File: config.mk
export PLATFORM = ihp-sg13g2
export DESIGN_NAME = twos_to_signmag_serial
export DESIGN_NICKNAME = d
export VERILOG_FILES = /design/src/rtl/twos_to_signmag_serial.sv
export SDC_FILE = /design/constraint.sdc
export NUM_CORES = 1
export LEC_CHECK = 0
export BUFFER_PORTS_ARGS = -buffer_cell sg13g2_buf_2
export CAP_MARGIN = 20
export CORE_MARGIN = 20
export CORE_UTILIZATION = 30
export DETAILED_ROUTE_END_ITERATION = 10
export GPL_TIMING_DRIVEN = 0
export PLACE_DENSITY = 0.55
export SETUP_SLACK_MARGIN = 0.4
export SYNTH_ARGS = -nofsm -noshare
export SYNTH_HDL_FRONTEND = slang
export SYNTH_SLANG_ARGS = --single-unit
File: constraint.sdc
create_clock -name clk -period 1.1 [get_ports clk]
set_input_delay 0 -clock clk [delete_from_list [all_inputs] [get_ports clk]]
set_output_delay 0 -clock clk [all_outputs]
set_load 0.02 [all_outputs]
File: src/rtl/twos_to_signmag_serial.sv
// ============================================================================
// Module   : twos_to_signmag_serial
// Brief    : LSB-first bit-serial two's-complement to sign-magnitude decoder
//            ("copy through first 1, then invert"), valid/ready on both sides.
//            Optional macro TWOS_MIN_FLAG_EN adds out_min (most-negative flag).
// Revision : 1.0 - initial release
// ============================================================================
`default_nettype none

module twos_to_signmag_serial #(
    parameter int WIDTH = 4
) (
    input  logic             clk,
    input  logic             rst_n,
    input  logic             in_valid,
    output logic             in_ready,
    input  logic [WIDTH-1:0] in_data,
    output logic             out_valid,
    input  logic             out_ready,
    output logic             out_sign,
    output logic [WIDTH-1:0] out_mag
`ifdef TWOS_MIN_FLAG_EN
    ,
    output logic             out_min
`endif
);

    localparam int CNT_W = (WIDTH > 2) ? $clog2(WIDTH) : 1;
    localparam logic [CNT_W-1:0] CNT_LAST = CNT_W'(WIDTH - 1);

    typedef enum logic [1:0] {
        IDLE  = 2'd0,
        SHIFT = 2'd1,
        DONE  = 2'd2
    } state_t;

    state_t           state;
    logic [WIDTH-1:0] shreg;
    logic [WIDTH-1:0] work;
    logic [CNT_W-1:0] cnt;
    logic             sign;
    logic             found_one;

    logic             bit_in;
    logic             bit_out;
    logic [WIDTH-1:0] work_next;

`ifdef TWOS_MIN_FLAG_EN
    localparam logic [WIDTH-1:0] MIN_WORD = {1'b1, {(WIDTH-1){1'b0}}};
    logic             min_word;
`endif

    // Once the first 1 of a negative word has passed, every later bit is inverted.
    always_comb begin
        bit_in    = shreg[0];
        bit_out   = (sign && found_one) ? ~bit_in : bit_in;
        work_next = {bit_out, work[WIDTH-1:1]};
    end

    assign in_ready = (state == IDLE);

    always_ff @(posedge clk or negedge rst_n) begin
        if (!rst_n) begin
            state     <= IDLE;
            shreg     <= '0;
            work      <= '0;
            cnt       <= '0;
            sign      <= 1'b0;
            found_one <= 1'b0;
            out_valid <= 1'b0;
            out_sign  <= 1'b0;
            out_mag   <= '0;
`ifdef TWOS_MIN_FLAG_EN
            min_word  <= 1'b0;
            out_min   <= 1'b0;
`endif
        end else begin
            case (state)
                IDLE: begin
                    if (in_valid) begin
                        shreg     <= in_data;
                        sign      <= in_data[WIDTH-1];
                        cnt       <= '0;
                        found_one <= 1'b0;
                        work      <= '0;
`ifdef TWOS_MIN_FLAG_EN
                        min_word  <= (in_data == MIN_WORD);
`endif
                        state     <= SHIFT;
                    end
                end

                SHIFT: begin
                    shreg <= {1'b0, shreg[WIDTH-1:1]};
                    work  <= work_next;
                    cnt   <= cnt + CNT_W'(1);
                    if (sign && !found_one) begin
                        found_one <= bit_in;
                    end
                    if (cnt == CNT_LAST) begin
                        out_mag   <= work_next;
                        out_sign  <= sign;
                        out_valid <= 1'b1;
`ifdef TWOS_MIN_FLAG_EN
                        out_min   <= min_word;
`endif
                        state     <= DONE;
                    end
                end

                DONE: begin
                    // Result stays on the outputs after the handshake.
                    if (out_ready) begin
                        out_valid <= 1'b0;
                        state     <= IDLE;
                    end
                end

                default: begin
                    state <= IDLE;
                end
            endcase
        end
    end

endmodule

`default_nettype wire

## After elaboration in Yosys (flattened, before gate mapping)

Cells that the tools add are included.

- Memories kept: 0
- Bits in read-only memories: 0
- Register bits: 20
- Output and inout bits: 7
- Input port bits: 8
- Word-level logic and storage cells: 47
- Latch bits: 0
- RAM bits: 0

- Div/mod/pow operators: 0
- Bitwise logic cells: 1
- Multiply operators: 0
- Mux-type cells: 17
- Reduce and logical (&&, ||, !) cells: 12
- Magnitude comparators: 0
- Eq/ne operators: 7
- Add/subtract/negate cells: 1
- Shift-type cells: 0

Operator list:

| kind | number |
|---|---|
| case mux 4 bit (2 select lines) | 2 |
| AND reduction 3 bit | 3 |
| 2-to-1 mux 2 bit | 4 |
| 2-to-1 mux 4 bit | 2 |
| != test 2 bit, second input constant | 4 |
| case mux 2 bit (3 select lines) | 1 |
| AND reduction 2 bit | 3 |
| 2-to-1 mux 1 bit | 5 |
| equality test 2 bit, second input constant | 2 |
| case mux 1 bit (2 select lines) | 2 |
| case mux 2 bit (2 select lines) | 1 |
| nonzero test 2 bit | 2 |
| adder 2 x 1 -> 2 bit, second input constant | 1 |
| equality test 2 x 1 -> 1 bit, second input constant | 1 |
| logical AND 1 bit | 2 |
| zero test 2 bit | 1 |
| zero test 1 bit | 1 |
| inverter 1 bit | 1 |

## Depth between registers and ports, before layout

Gate-level depths: netlist (run 1).

- Word-level depth: 4
- Mapped depth: 4
- Mapped depth without buffers: 3

## Least setup slack after synthesis (run 1)

OpenSTA, ideal clock, no wires.

- Path kind: reg2reg
- From: register state[0]
- To: register out_mag[0]
- Data required time: 978 ps
- Setup slack: 322 ps
- Data arrival time: 656 ps
- Cell stages (with the launch flop): 5
- Clock period less this slack: 778 ps
- Path through: dfrbpq_1 -> nor2b_2 -> and2_1 -> buf_8 -> mux2_1

- Word-level cells in the longest chain between the ends: 2

RTL lines:

| element | RTL line | text |
|---|---|---|
| start, declared | 37 | `state_t state;` |
| start signal, assigned | 64 | `state <= IDLE;` |
| start signal, assigned | 89 | `state <= SHIFT;` |
| start signal, assigned | 107 | `state <= DONE;` |
| equality test 2 x 1 -> 1 bit | 78 | `case (state)` |
| AND reduction 2 bit (no line) | -- |  |
| end signal, assigned | 101 | `out_mag <= work_next;` |
| end, declared | 21 | `output logic [WIDTH-1:0] out_mag` |

Every way passes these cells.
A chain may end at the register's enable or synchronous reset.

## Worst setup path after layout (run 1)

- From: register state[1]
- To: register sign

- Word-level cells in the longest chain between the ends: 2

RTL lines:

| element | RTL line | text |
|---|---|---|
| zero test 2 bit | 78 |  |
| AND reduction 2 bit (no line) | -- |  |
| end signal, assigned | 82 | `sign <= in_data[WIDTH-1];` |
| end, declared | 41 | `logic sign;` |

Every way passes these cells.

==> results of run 1 <==
[area by class of cell]
type / instances / area, um^2
inverters: 4 / 23.6
multi-input cells: 55 / 568
clock inverters: 1 / 5.44
flip-flops and latches: 19 / 938
fillers: 295 / 2760
clock buffers: 5 / 72.6
repair buffers: 34 / 397
plain buffers: 4 / 102
[placed cells by master, fill, tap and decap left out]
master / synthesis / layout
o21ai_1: 14 / 14
and2_1: 2 / 2
a21o_1: 1 / 1
nor2b_1: 5 / 4
nand2b_1: 2 / 2
or2_1: 2 / 2
buf_16: 0 / 3
a22oi_1: 6 / 6
buf_1: 1 / 13
buf_4: 0 / 7
buf_8: 1 / 4
xor2_1: 1 / 1
nor2_2: 1 / 2
nand2_2: 0 / 1
inv_1: 4 / 4
mux2_1: 5 / 5
dfrbpq_2: 0 / 4
nand2_1: 5 / 4
dfrbpq_1: 19 / 15
a21oi_1: 5 / 5
inv_2: 0 / 1
nor2b_2: 1 / 2
nor3_1: 1 / 1
nand3_1: 2 / 2
nor2_1: 2 / 1
buf_2: 2 / 16
[worst paths after layout]
kind / from / to / slack, ns
min in group asynchronous: rst_n / work[2]$_DFFE_PN0P_ / 0.12
max reg2reg: state[1]$_DFFE_PN0P_ / sign$_DFFE_PN0P_ / 0.28
max in group asynchronous: rst_n / out_mag[2]$_DFFE_PN0P_ / 0.69
min reg2reg: out_mag[3]$_DFFE_PN0P_ / out_mag[3]$_DFFE_PN0P_ / 0.29
max: state[1]$_DFFE_PN0P_ / sign$_DFFE_PN0P_ / 0.28
min: in_data[3] / sign$_DFFE_PN0P_ / 0.02
[worst reg2reg max path: stages (launching register included)]
cell and delay (ns):
dfrbpq_2 0.19, buf_8 0.08, buf_16 0.07, buf_2 0.09, nand2b_1 0.10, o21ai_1 0.11
o21ai_1 0.05
[power groups by stage]
stage / Sequential [mW] / Clock, mW / Combinational [mW]
2_1_floorplan: 1.49 / 0 / 0.463
3_3_place_gp: 1.46 / 0 / 0.704
3_5_place_dp: 1.47 / 0 / 0.736
4_1_cts: 1.48 / 0.334 / 1.09
5_1_grt: 1.50 / 0.358 / 1.20
6_report: 1.47 / 0.326 / 1.12
[flip-flops by register name, indices dropped and copies added, names as in the netlist]
name       cells
shreg          4
cnt            2
work           3
out_sign       1
found_one      1
out_mag        4
sign           1
out_valid      1
state          2
[timing repair]
item,in CTS,in global routing
setup buffers,11,2
pin swaps,13,2
setup endpoints to repair,20,20
gates resized for setup,25,2
cloned,0,0
[stage by stage]
| stage | util | hold WS (ns) | worst slack [ns] | cell area, um^2 |
|---|---|---|---|---|
| 2_1_floorplan | - | 0.0970 | 0.322 | 1560 |
| 3_5_place_dp | 0.357 | 0.210 | 0.0796 | 1740 |
| 4_1_cts | 0.428 | 0.00334 | 0.275 | 2080 |
| 5_1_grt | 0.433 | 0.0243 | 0.244 | 2110 |
| 6_report | 0.433 | 0.0157 | 0.281 | 2110 |
| 3_3_place_gp | 0.346 | 0.213 | 0.261 | 1690 |
[logic make-up after synthesis]
kind of cell           Yosys count
AO/OA/AOI/OAI                   26
flip-flops                      19
AND/OR/NAND/NOR                 23
XOR/XNOR                         1
multiplexers                     5
buffers and inverters            8
[routing by layer]
metal | GRT usage | routed length (um)
Metal2 | 0.0902 | 1610
Metal3 | 0.0562 | 1330
Metal4 | 0 | 53
Metal5 | 0 | 0
==> flow_summary.ini, run 1 <==
[yosys]
syn-cell-area_um2 = 1560
synth-seq-cells = 19
synth_compound_area_frac = 0.161
synthSimpleGateAreaFrac = 0.129
ys_top_cells_by_area = dfrbpq_1 (60%), o21ai_1 (8.2%), mux2_1 (5.8%), a22oi_1 (4.2%), a21oi_1 (2.9%)
synth_warnings = 1
postSynthAreaPerCell_um2 = 19.0
seq_area_frac_synth = 0.597
yosysUniqueCellTypes = 21
synthXorXnorAreaFrac = 0.00931
synth_top_area_frac = 0.597
synth_common_cells = dfrbpq_1 (19), o21ai_1 (14), a22oi_1 (6)
yosysTopAreaCell = dfrbpq_1
synthCells = 82
synth_nets = 90
synth_comb_area_leader = compound AO/OA/AOI/OAI gates
yosysMostFrequentCell = dfrbpq_1
synthMuxAreaShare = 0.0582
synth-main-ff-cell = dfrbpq_1

[worst_setup_path]
slowest_stage = dfrbpq_2
end_kind = register
crit_fanout = 5
max_stage_delay_ns = 0.19
arrival_ns = 0.89
cp_top_family = buffers and inverters
required_ns = 1.17
path_depth = 6
cp.buffers_inverters = 3
critical_path_class = reg -> reg
startpoint_type = register
cp_common_cell = o21ai_1
worstPathCellList = buf_8, buf_16, buf_2, nand2b_1, o21ai_1, o21ai_1
reg2regPathDepth = 6

[timing]
finalCriticalPeriod_ns = 0.819
slew_viol_final = 0
fanout_violations = 0
worstMarginPinSlew_ns = 0.235
post-route-period-util = 0.745
finalSetupViolations = 0
hold_viol = 0
finalClockSkew_ns = 0.00228
fmax_mhz = 1220
relSlewSlack = 0.906
rsz0062_at_grt = true
setup_tns_ns = 0

[cts]
postCtsHoldBufs = 0
clockRootBuffer = buf_4
clkTransAtPathRegs_ns = 0.04
htreeDepth = 2
clk_path_buf_depth = 2
cts_sinks = 19
cts_tree = built
numCtsBuffers = 5
clock_latency_ns = 0.19

[power_and_ir_drop]
clock_power_share = 0.112
ir_drop_v = 0.00537
pwr-share-seq = 0.505
combPwrFrac = 0.383
p_int_mw = 2.16
p_switching_mw = 0.757
p_total_mw = 2.92
total_leakage_power_nw = 188
switching_share = 0.259
power_density_nw_per_um2 = 1380

[grt]
grt_pass1_vias = 752
grt_first_pass_wirelength_mm = 4.74
antenna_found_initial = 0
grt_use_total = 0.0355
grt_max_degree = 9
gr-total-overflow = 0

[drt]
post_drt_wl_per_cell_um = 24.5
wl_mm = 2.99
drtPass1Iterations = 4
drt_iter0_drc = 44
drt-vias-per-instance = 5.82
vias = 710
ant_nets = 0
drcViolationCount = 0

[layout]
area_growth_pct = 35.2
instances_no_fill = 122
drive_gt1_frac = 0.328
n_antenna_cell = 0
fin_nets = 131

[min_path]
min_path_type = in -> reg
min_path_cells = 3

[die]
die_h_um = 112
core_um2 = 4870
nWellTaps = 0
io_pins = 15
die_x_um = 112
die_area_um2 = 12600
initial_core_util = 0.320
rows = 18

[placement]
port_buffers = 14
place.gp.congestion = 0.491
hpwl_mm = 2.06
placedCellCount = 103

[job]
maxCapViolCount = 0

[run_status]
status = complete, no violations
(Power assumes the default switching activity.)
==> inputs of run 2 (changes only) <==
==> constraint.sdc (replaced) <==
create_clock -name clk -period 0.8 [get_ports clk]
set_input_delay 0 -clock clk [delete_from_list [all_inputs] [get_ports clk]]
set_output_delay 0 -clock clk [all_outputs]
set_load 0.02 [all_outputs]
==> run 2 against run 1 <==
Effect of this change:
- the flow now finishes with violations (negative setup slack)
- clock power is 37% higher
- sequential share of layout area decreased by 2.2 points
- total power rose by 47%
- routed wire length rose by 2.0%
- global-route usage decreased by 0.067 points
- core utilization up 2.6 points
- largest cell class unchanged
==> flow_summary.ini, run 2 (same netlist as run 1, synthesis figures left out) <==
[die]
rows = 18
nWellTaps = 0
die_area_um2 = 12600
die_h_um = 112
io_pins = 15
core_um2 = 4870
initial_core_util = 0.320
die_x_um = 112

[timing]
rsz0062_at_grt = true
finalCriticalPeriod_ns = 0.827
finalClockSkew_ns = 0.00180
fmax_mhz = 1210
post-route-period-util = 1.03
finalSetupViolations = 6
slew_viol_final = 0
holdWs_ns = 0.0236
relSlewSlack = 0.904
setup_slack_ns = -0.0269
fanout_violations = 0
hold_viol = 0
worstMarginPinSlew_ns = 0.242
setup_tns_ns = -0.0922

[power_and_ir_drop]
power_density_nw_per_um2 = 1920
ir_drop_v = 0.0116
total_leakage_power_nw = 183

[layout]
seqCellArea_um2 = 947
n_antenna_cell = 0
final_common_cell = o21ai_1
layout_common_cells = o21ai_1 (14), buf_8 (13), buf_1 (12), dfrbpq_1 (10), dfrbpq_2 (9)
multiInputGateArea_um2 = 570
top_regs = out_mag x4, shreg x4, work x3
instances_no_fill = 121
fillers = 295
area_growth_pct = 43.4
drive_gt1_frac = 0.372
fin_nets = 130

[placement]
port_buffers = 14
placedCellCount = 103
place.gp.congestion = 0.490
hpwl_mm = 2.03
dp_slack_ns = -0.251

[grt]
antenna_found_initial = 0
gr-total-overflow = 0
grt_max_degree = 9
grt_first_pass_wirelength_mm = 4.54
grt_use_total = 0.0348
grt_pass1_vias = 710

[cts]
numCtsBuffers = 5
cts_tree = built
htreeDepth = 2
clk_path_buf_depth = 2
clkTransAtPathRegs_ns = 0.04
cts_sinks = 19
clockRootBuffer = buf_4
clock_latency_ns = 0.19
postCtsHoldBufs = 0

[min_path]
hold_end = sign$_DFFE_PN0P_
hp-start = in_data[3]
min_path_cells = 3
min_path_type = in -> reg

[worst_setup_path]
end_kind = output port
reg2reg_slack_ns = -0.02
required_ns = 0.80
crit_fanout = 7
reg2regPathDepth = 7
arrival_ns = 0.83
startpoint_type = register
timing.rr.end = work[1]$_DFFE_PN0P_
critical_path_class = reg -> out
r2r_start = state[1]$_DFFE_PN0P_

[run_status]
status = finished, violations left
violations = negative setup slack

[drt]
drcViolationCount = 0
post_drt_wl_per_cell_um = 25.2
vias = 718
ant_nets = 0
drt_iter0_drc = 38
drtPass1Iterations = 4
drt-vias-per-instance = 5.93
wl_mm = 3.05

[job]
maxCapViolCount = 0
-- run 2: changes by cell type in the layout (fill, tap and decap cells not counted), moves of 5 or more --
cell	delta
dfrbpq_1	-5
buf_8	+9
dfrbpq_2	+5
buf_2	-8
-- run 2: layout make-up --
class	instances	share of cell area
flip-flops and latches	19	0.424
multi-input cells	55	0.255
repair buffers	33	0.224
plain buffers	4	0.0519
clock buffers	5	0.0325
inverters	4	0.0106
clock inverters	1	0.00244
-- run 2: where the power goes --
| part | switching (mW) | internal, mW |
|---|---|---|
| combinational | 0.666 | 1.09 |
| sequential | 0.206 | 1.87 |
| clock | 0.213 | 0.233 |
| total | 1.09 | 3.20 |
-- run 2: through the flow --
stage                     power, mW  cell area, um^2   util
after global placement         3.00             1690  0.348
final                          4.29             2240  0.459
after detailed placement       3.05             1750  0.359
after global routing           4.49             2240  0.459
after CTS                      4.21             2190  0.449
after floorplan                2.70             1570      -
-- run 2: worst max-delay path: stages, from the launching register on --
cell and delay (ns):
dfrbpq_2 0.20, buf_8 0.08, buf_16 0.07, buf_16 0.07
buf_16 0.07, nor2_2 0.06, buf_8 0.08
-- run 2: what timing repair did --
item | CTS | global route
setup buffers | 9 | 3
pin swaps | 9 | 8
setup endpoints to repair | 34 | 26
gates resized for setup | 38 | 4
-- run 2: per-layer routing --
layer	vias to the layer above	global-route usage	wire length (um)	part of all wire
Metal1	378	-	-	-
Metal2	331	0.0886	1680	0.55
Metal3	9	0.0550	1330	0.44
Metal4	0	0	40	0.013
Metal5	-	0	0	0
-- run 2: worst max path at each step --
stage / slack (ns) / start / end / cells after the start
after floorplan: 0.02 / state[0]$_DFFE_PN0P_ / out_mag[0]$_DFFE_PN0P_ / 4
after global placement: -0.04 / state[0]$_DFFE_PN0P_ / out_mag[0]$_DFFE_PN0P_ / 4
final: -0.03 / state[1]$_DFFE_PN0P_ / in_ready / 6
after CTS: -0.03 / state[1]$_DFFE_PN0P_ / in_ready / 6
after detailed placement: -0.25 / state[1]$_DFFE_PN0P_ / cnt[1]$_DFFE_PN0P_ / 6
after global routing: -0.08 / state[1]$_DFFE_PN0P_ / in_ready / 6
